===== src/rtl/s2p_deserializer.sv =====
// ---------------------------------------------------------------------------
// s2p_deserializer
//
// Serial-to-parallel converter. A qualified serial bit stream is shifted into
// WIDTH-bit words, in MSB-first or LSB-first order. An optional even-parity
// bit can follow each word. Completed words are offered on a valid/ready port
// backed by a single holding register. A word that completes while that
// register is still occupied is dropped and flagged with a sticky overrun bit.
//
// Parameters
//   WIDTH      data bits per word (2..32)
//   MSB_FIRST  1: first received bit lands in bit WIDTH-1, 0: in bit 0
//   PARITY_EN  1: an even-parity bit follows the WIDTH data bits
//
// Ports
//   clk          rising-edge clock
//   rst          synchronous, active-high reset
//   ser_valid    qualifies ser_data / frame_start
//   ser_data     serial data bit
//   frame_start  marks the accepted bit as the first data bit of a word
//                (also resynchronises a word in progress)
//   par_ready    downstream accepts par_data
//   clr_overrun  clears the sticky overrun flag (a new overrun wins)
//   par_data     assembled word, stable while par_valid=1
//   par_valid    holding register contains an unconsumed word
//   parity_err   parity result for par_data (always 0 when PARITY_EN=0)
//   overrun      sticky: a completed word was dropped
//   bit_cnt      data bits accumulated in the current word
// ---------------------------------------------------------------------------
module s2p_deserializer #(
    parameter int WIDTH     = 8,
    parameter bit MSB_FIRST = 1'b1,
    parameter bit PARITY_EN = 1'b0
) (
    input  logic                         clk,
    input  logic                         rst,
    input  logic                         ser_valid,
    input  logic                         ser_data,
    input  logic                         frame_start,
    input  logic                         par_ready,
    input  logic                         clr_overrun,
    output logic [WIDTH-1:0]             par_data,
    output logic                         par_valid,
    output logic                         parity_err,
    output logic                         overrun,
    output logic [$clog2(WIDTH+1)-1:0]   bit_cnt
);

    localparam int CNT_W = $clog2(WIDTH + 1);
    localparam logic [CNT_W-1:0] CNT_LAST = CNT_W'(WIDTH - 1);
    localparam logic [CNT_W-1:0] CNT_FULL = CNT_W'(WIDTH);
    localparam logic [CNT_W-1:0] CNT_ONE  = CNT_W'(1);

    typedef enum logic [1:0] {
        IDLE = 2'd0,
        DATA = 2'd1,
        PAR  = 2'd2
    } state_t;

    // Place one new bit into the word. After WIDTH calls the first bit sits
    // in bit WIDTH-1 (MSB_FIRST) or bit 0 (LSB first); older content is
    // shifted out entirely, so the register never needs clearing between
    // words.
    function automatic logic [WIDTH-1:0] shift_in(input logic [WIDTH-1:0] word,
                                                   input logic             b);
        logic [WIDTH-1:0] res;
        if (MSB_FIRST) begin
            res = {word[WIDTH-2:0], b};
        end else begin
            res = {b, word[WIDTH-1:1]};
        end
        return res;
    endfunction

    // Even parity: the XOR of all data bits and the parity bit must be 0.
    // A result of 1 therefore flags an error.
    function automatic logic even_parity_err(input logic [WIDTH-1:0] word,
                                             input logic             pbit);
        return (^word) ^ pbit;
    endfunction

    state_t           state, state_nxt;
    logic [WIDTH-1:0] shreg, shreg_nxt;
    logic [CNT_W-1:0] cnt_nxt;

    logic [WIDTH-1:0] word_p0;
    logic             perr_p0;
    logic             vld_p0;
    logic             load_p0;
    logic             drop_p0;

    // ---- stage 0: bit acceptance, framing and word assembly ----
    always_ff @(posedge clk) begin
        if (rst) begin
            state   <= IDLE;
            shreg   <= '0;
            bit_cnt <= '0;
        end else begin
            state   <= state_nxt;
            shreg   <= shreg_nxt;
            bit_cnt <= cnt_nxt;
        end
    end

    always_comb begin
        state_nxt = state;
        shreg_nxt = shreg;
        cnt_nxt   = bit_cnt;
        word_p0   = shreg;
        perr_p0   = 1'b0;
        vld_p0    = 1'b0;

        if (ser_valid) begin
            if (frame_start) begin
                // A framed bit always starts a fresh word. In DATA or PAR
                // this silently abandons the partial word (resync).
                state_nxt = DATA;
                shreg_nxt = shift_in('0, ser_data);
                cnt_nxt   = CNT_ONE;
            end else begin
                unique case (state)
                    IDLE: begin
                        // Unframed bits before the first frame_start are noise.
                    end
                    DATA: begin
                        shreg_nxt = shift_in(shreg, ser_data);
                        if (bit_cnt == CNT_LAST) begin
                            if (PARITY_EN) begin
                                // Hold the full count while the parity bit
                                // is outstanding.
                                state_nxt = PAR;
                                cnt_nxt   = CNT_FULL;
                            end else begin
                                cnt_nxt = '0;
                                word_p0 = shreg_nxt;
                                vld_p0  = 1'b1;
                            end
                        end else begin
                            cnt_nxt = bit_cnt + CNT_ONE;
                        end
                    end
                    PAR: begin
                        // The parity bit is not shifted in; the word is
                        // already complete in the shift register.
                        state_nxt = DATA;
                        cnt_nxt   = '0;
                        word_p0   = shreg;
                        perr_p0   = even_parity_err(shreg, ser_data);
                        vld_p0    = 1'b1;
                    end
                    default: begin
                        state_nxt = IDLE;
                        cnt_nxt   = '0;
                    end
                endcase
            end
        end
    end

    // A completed word is loaded when the holding register is free or is
    // being emptied in this same cycle; otherwise the new word is lost.
    assign load_p0 = vld_p0 && (!par_valid || par_ready);
    assign drop_p0 = vld_p0 && par_valid && !par_ready;

    // ---- stage 1: output holding register and overrun flag ----
    always_ff @(posedge clk) begin
        if (rst) begin
            par_data   <= '0;
            parity_err <= 1'b0;
            par_valid  <= 1'b0;
            overrun    <= 1'b0;
        end else begin
            if (load_p0) begin
                par_data   <= word_p0;
                parity_err <= perr_p0;
                par_valid  <= 1'b1;
            end else if (par_valid && par_ready) begin
                // Transfer only; par_data/parity_err keep their value.
                par_valid <= 1'b0;
            end

            // A fresh drop takes priority over a simultaneous clear.
            if (drop_p0) begin
                overrun <= 1'b1;
            end else if (clr_overrun) begin
                overrun <= 1'b0;
            end
        end
    end

endmodule


===== config.mk =====
export PLATFORM = asap7
export DESIGN_NAME = s2p_deserializer
export DESIGN_NICKNAME = d
export VERILOG_FILES = /design/src/rtl/s2p_deserializer.sv
export SDC_FILE = /design/constraint.sdc
export NUM_CORES = 1
export LEC_CHECK = 0
export BUFFER_PORTS_ARGS = -buffer_cell BUFx3_ASAP7_75t_R
export CORE_ASPECT_RATIO = 1.75
export CORE_MARGIN = 1
export CORE_UTILIZATION = 50
export CORNER = TC
export CTS_CLUSTER_DIAMETER = 20
export DETAILED_ROUTE_END_ITERATION = 16
export PLACE_DENSITY = 0.77
export SLEW_MARGIN = 15
export SYNTH_ARGS = -nofsm -noshare
export SYNTH_HDL_FRONTEND = slang
export SYNTH_SLANG_ARGS = --single-unit

===== constraint.sdc =====
# times in ps, capacitances in fF
create_clock -name clk -period 190 [get_ports clk]
set_input_delay 38 -clock clk [delete_from_list [all_inputs] [get_ports clk]]
set_output_delay 38 -clock clk [all_outputs]
set_load 2 [all_outputs]

==> run summary, run 1 <==
DP Cell Count: 200
final hold violation count: 0
Max Freq: 5073 MHz
synth warn: 1
CP max FO: 8
Worst-Skew Late Latency: 47 ps
TritonCTS clock tree: done
sequential area share after synthesis: 40.07%
Placed Instance Area: 19.74 um^2
nets: 165
Final Cycle Share: 103.7%
DRT Wirelength: 291 um
WL M2: 101 um
clk slew on worst S/H paths: 36 ps
largest net degree at the start of global routing: 14
CP Data Required Time: 223 ps
Syn Std Cell Area: 16.01 um^2
Tot Pwr: 229.6 uW
Final Worst Setup Slack: -7.123 ps
DR pass1 iterations: 2
DRC: 0
worst slew pin tran: 56.40 ps
outcome: finished with violations
FF+latch count, synth: 22
top-count cell post-synth: DFFHQNx1
Reg2Reg Setup Slack: -7 ps
Syn Area/Cell: 0.1323 um^2
Fillers: 174
Starting Density: 52.14%
failing checks: setup timing
reg2reg path depth: 4
CTS H-tree lvls: 1
Final Cell Area: 21.48 um^2
grt ovf: 0
DR iter-0 viols: 8
number of global-route vias before repair: 1,106
RSZ-0062 raised after global routing: true
top cell type's share of synthesized area: 40.07%
Clock Skews: 4.238 ps
ratio of cells with drive above 1 in the final layout: 45.51%
Layout area overhead: 34.15%
Die Area: 59.54 um^2
global-route usage over all layers: 5.984%
leading post-synthesis cells by cell area: DFFHQNx1, AOI221x1, NOR2x1, INVx1, OA21x2
Die W: 6.277 um
startpoint types: register
Max-cap violations: 0
worst min path class: input port to register
Num CTS Buffers: 3
core area: 30.71 um^2
drt via density: 5.319
WL per Instance: 1.386 um
Synth Flop Type: DFFHQNx1
Final Setup Violations: 14
Routability Congestion: 0.4886
relative max-transition margin: 82.37%
Syn Nets: 128
HPWL after DPL: 230.8 um
M3 wire length: 168 um
IR drop worst, VDD: 4018 uV
WL M4: 11 um
clk buf depth: 2
CP Capture Type: register
r2r endpoint: par_data[7]$_SDFFE_PP0P_
Detail Route Antenna Nets: 0
CP Class: register to register
Multi-input gate area: 7.888 um^2
Distinct cells, synth: 22
P_leak: 22.14 nW
via count: 1,117
FF-to-FF Start: bit_cnt[3]$_SDFFE_PP0P_
clock sink count: 22
first-pass GRT wire length: 462 um
final hold slack: 9.324 ps
die height: 9.485 um
PD cells: 10,690 mW/mm^2
min cycle time layout: 197.1 ps
fin. max-slew vios: 0
hold path startpoint: clr_overrun
Ports: 22
top cells by count, synth: DFFHQNx1, INVx1, NOR2x1
row count: 27
number of antenna diodes: 0
Reg area: 6.415 um^2
root buf cell: BUFx2
Syn Inst Count: 121
pre-CTS setup slack: -12.53 ps
Worst Hold End: overrun$_SDFFE_PP0P_
Hold Path Stages: 3
IO Port Bufs: 20
CP arrival: 230 ps
final non-filler cell total: 210
Yosys top cell by area: DFFHQNx1
fraction of registers with async set/reset: 0%
[flip-flops by register name, summed over array words and instances (netlist names)]
register / cells
par_data: 8
shreg: 7
overrun: 1
bit_cnt: 4
state: 1
par_valid: 1
[repair_timing]
action,4_1_cts,5_1_grt
gates cloned,0,0
endpoints found under the hold margin,0,1
pin swaps,1,10
endpoints found under the setup margin,13,23
setup buffers,4,3
hold buffers,0,1
gates resized for setup,8,12
[through the flow]
stage          util [%]  TNS, ps
4_1_cts           67.00   -97.92
3_5_place_dp      64.29   -105.4
6_report          69.94   -69.45
3_3_place_gp      64.29   -78.59
2_1_floorplan         -   -160.5
5_1_grt           69.94   -159.8
[worst max path at each step]
stage	from	end	slack (ps)
floorplan	bit_cnt[0]$_SDFFE_PP0P_	par_valid$_SDFFE_PP0P_	-18
global placement	bit_cnt[3]$_SDFFE_PP0P_	par_data[5]$_SDFFE_PP0P_	-9
detailed placement	bit_cnt[3]$_SDFFE_PP0P_	par_data[7]$_SDFFE_PP0P_	-13
CTS	bit_cnt[3]$_SDFFE_PP0P_	par_data[7]$_SDFFE_PP0P_	-11
global route	bit_cnt[3]$_SDFFE_PP0P_	par_data[4]$_SDFFE_PP0P_	-14
finish	bit_cnt[3]$_SDFFE_PP0P_	par_data[7]$_SDFFE_PP0P_	-7
[cell type report]
class | count | share of cell area, %
clock buffer | 3 | 1.018
inverter | 22 | 5.227
multi-input combinational | 67 | 36.73
sequential | 22 | 29.87
tap | 54 | 7.332
tie | 1 | 0.2037
timing repair buffer | 41 | 19.62
[metal layers]
metal	vias to the layer above	share of wire (%)	GRT usage [%]
M1	470	-	-
M2	599	35	10.36
M3	37	58	14.09
M4	11	3.8	1.434
M5	0	3.1	2.827
M6	0	0	0
M7	-	0	0
[cell families (layout without fill, tap and decap cells)]
| kind of cell | Yosys count | after routing | share of synthesized area (%) |
|---|---|---|---|
| AOI/OAI and AO/OA | 31 | 31 | 27.32 |
| other | 1 | 1 | 0.2732 |
| and+or+nand+nor | 36 | 36 | 20.22 |
| DFF | 22 | 22 | 40.07 |
| buffers and inverters | 31 | 66 | 12.11 |
[where the power goes]
group	total, mW	switching (mW)	internal [mW]
Sequential	0.139	0.00108	0.137
Combinational	0.0349	0.0174	0.0175
Clock	0.0561	0.0396	0.0166
Total	0.230	0.0580	0.171
[worst max-delay path, cell delays in order, from the launching register on]
cell and delay [ps]:
DFFHQNx1 57, INVx1 13, OR4x1 40, OR3x2 50, AOI221x1 21
[cells in the final DEF, fill, tap and decap left out, types with 2 or more instances in the layout]
cell      count
BUFx3        31
DFFHQNx1     22
INVx1        17
NOR2x1       16
OA21x2        9
AOI221x1      9
BUFx6f        8
INVx2         4
AND2x2        4
BUFx2         4
NOR2x2        3
AO21x1        3
AND3x1        3
AOI22x1       3
OR3x1         2
OR4x1         2
AO22x2        2
AOI21x1       2
OAI22x1       2
(Power assumes the default switching activity.)
==> run 2, diff against run 1 <==
Settings changed: CORE_UTILIZATION 50 to 55, PLACE_DENSITY 0.77 to 0.8, RECOVER_POWER from default to 25.
Clock period 190 ps to 220 ps, I/O delays scaled along.
==> run 2 against run 1 <==
Total power fell by 16%. Design area fell by 9.8%. Critical path depth fell by 1. Routed wire length fell by 10%. Sequential power fell by 14%. Register-to-register slack improved by 20 ps. Count of clock-buffer cells in the layout did not move. Hold slack improved by 4.4 ps. Die area fell by 6.7%. Combinational power fell by 42%. Non-clock buffer count fell by 13. Critical path type is now register to primary output. Cell count fell by 6.7%. The run now ends clean.
==> run summary, run 2 (synthesis results as in run 1) <==
largest net degree at the start of global routing: 17 (+3)
Hold Buf Count CTS: 0 (unchanged)
CP max-delay cell: DFFHQNx1
TritonCTS clock tree: done
Crit. path cell count: 3 (-1)
grt ovf: 0 (unchanged)
WL per Instance: 1.332 um (-3.9%)
CP peak stage delay: 60 ps (+3 ps)
core area: 28.43 um^2 (-7.4%)
DR iter-0 viols: 16 (+8)
clock sink count: 22 (unchanged)
CP Capture Type: primary output
Die Area: 55.53 um^2 (-6.7%)
Hold Path Stages: 3 (unchanged)
global route hottest layer: M3
Detail Route Antenna Nets: 0 (unchanged)
combinational share of power: 10.5% (-4.7 points)
post_cts resized: 0 (-8)
IO Port Bufs: 20 (unchanged)
worst slew pin tran: 71.86 ps (+15.45 ps)
row count: 26 (-3.7%)
max reg flops: 8 (unchanged)
Worst path top cell family by delay: flip-flops
Clock Skews: 4.567 ps (+0.3292 ps)
most common cell after layout, fill and taps aside: BUFx3
CTS H-tree lvls: 1 (unchanged)
fin util: 68.15% (-1.8 points)
first-pass GRT wire length: 440 um (-4.8%)
startpoint types: register
Reg2Reg Setup Slack: 13 ps (+20 ps)
RSZ-0062 raised after global routing: false
nets: 152 (-7.9%)
clk slew on worst S/H paths: 38 ps (+2 ps)
final hold violation count: 0 (unchanged)
DR pass1 iterations: 2 (unchanged)
Crit path top cell by count: BUFx3
Placed Instance Area: 19.16 um^2 (-3.0%)
Routability Congestion: 0.4952 (+1.4%)
PD cells: 10,000 mW/mm^2 (-6.4%)
GRT M2 Usage: 11.05% (+0.68 points)
clk buf depth: 2 (unchanged)
reg2reg path depth: 3 (-1)
IR drop worst, VDD: 4054 uV (+0.89%)
outcome: finished, final reports clean
largest registers: par_data (8), shreg (7), bit_cnt (4)
# Post-CTS Setup Buffers: 0 (-4)
Reg power frac: 61.6% (+1.3 points)
Final Setup Violations: 0 (-14)
M3 global-route usage: 13.24% (-0.85 points)
crit-path cells: BUFx3, INVx1, BUFx3
Die W: 6.078 um (-3.2%)
hold path startpoint: clr_overrun
root buf cell: BUFx2
clock network fraction of total power: 27.9% (+3.4 points)
min cycle time layout: 211.0 ps
Worst Hold End: overrun$_SDFFE_PP0P_
HPWL after DPL: 213.2 um (-7.6%)
pre-CTS setup slack: 11.60 ps (+24.13 ps)
relative max-transition margin: 77.55% (-4.8 points)
Sw Share: 26.34% (+1.1 points)
FF-to-FF Start: bit_cnt[2]$_SDFFE_PP0P_
CP Data Required Time: 176 ps (-47 ps)
CP Class: register to primary output
Worst-Skew Late Latency: 49 ps (+2 ps)
DRC: 0 (unchanged)
CP max FO: 6 (-2)
number of antenna diodes: 0 (unchanged)
P_leak: 17.89 nW (-19%)
Max Freq: 4739 MHz
Starting Density: 56.31% (+4.2 points)
Setup TNS Final: 0 ps (+69.45 ps)
Final Worst Setup Slack: 9.001 ps (+16.12 ps)
final hold slack: 13.74 ps (+4.414 ps)
WL M4: 23 um (+110%)
ratio of cells with drive above 1 in the final layout: 34.03% (-11 points)
via count: 1,084 (-3.0%)
Final Cycle Share: 95.91%
Layout area overhead: 21.04%
CP arrival: 167 ps (-63 ps)
GR Util M4: 2.456% (+1.0 points)
Ports: 22 (unchanged)
worst min path class: input port to register
Reg with most FFs: par_data
Final Cell Area: 19.38 um^2 (-9.8%)
most frequent cells in the layout: BUFx3, DFFHQNx1, INVx1
r2r endpoint: par_data[6]$_SDFFE_PP0P_
P_int: 142.8 uW (-17%)
Max-cap violations: 0 (unchanged)
P_sw: 51.05 uW (-12%)
WL M2: 86 um (-15%)
CP Buf/Inv Count: 3 (+2)
M3 wire length: 141 um (-16%)
die height: 9.137 um (-3.7%)
fin. max-slew vios: 0 (unchanged)
number of global-route vias before repair: 1,075 (-2.8%)
global-route usage over all layers: 6.065% (+0.081 points)
Num CTS Buffers: 3 (unchanged)
drt via density: 5.531 (+4.0%)
DRT Wirelength: 261 um (-10%)
==> run 2: area by class of cell <==
| class | count | area [um^2] |
|---|---|---|
| fillers | 162 | 9.054 |
| repair buffers | 28 | 2.435 |
| tie cells | 1 | 0.04374 |
| well taps | 52 | 1.516 |
| clock inverters | 1 | 0.07290 |
| flip-flops and latches | 22 | 6.415 |
| clock buffers | 3 | 0.2187 |
| inverters | 22 | 1.064 |
| multi-input cells | 67 | 7.611 |
==> run 2: power groups by stage <==
stage          combinational [mW]  clock [mW]  sequential [mW]
2_1_floorplan              0.0159           0            0.125
3_3_place_gp               0.0207           0            0.125
3_5_place_dp               0.0210           0            0.125
4_1_cts                    0.0210      0.0538            0.120
5_1_grt                    0.0212      0.0577            0.119
6_report                   0.0204      0.0540            0.119
==> run 2: worst max path at each step <==
stage | startpoint | endpoint | slack (ps)
after detailed placement | ser_valid | par_data[6]$_SDFFE_PP0P_ | 12
after floorplan | ser_valid | par_valid$_SDFFE_PP0P_ | 6
after CTS | bit_cnt[1]$_SDFFE_PP0P_ | bit_cnt[1] | 9
after global routing | bit_cnt[0]$_SDFFE_PP0P_ | bit_cnt[0] | 4
final | bit_cnt[1]$_SDFFE_PP0P_ | bit_cnt[1] | 9
after global placement | ser_valid | par_data[5]$_SDFFE_PP0P_ | 14
==> run 2: through the flow <==
stage | std cells | power [mW]
global placement | 192 | 0.1457
floorplan | 121 | 0.1408
detailed placement | 192 | 0.1459
finish | 196 | 0.1938
global route | 196 | 0.1984
CTS | 196 | 0.1943
==> run 2: tightest hold or removal path, stage by stage <==
cell     delay, ps
BUFx3           12
OR2x2           17
AOI21x1          8
==> run 2: metal layers <==
metal / up-vias / share of wire, %
M6: 0 / 0
M2: 579 / 33
M4: 13 / 8.8
M5: 0 / 3.8
M1: 445 / -
M7: - / 0
M3: 47 / 54
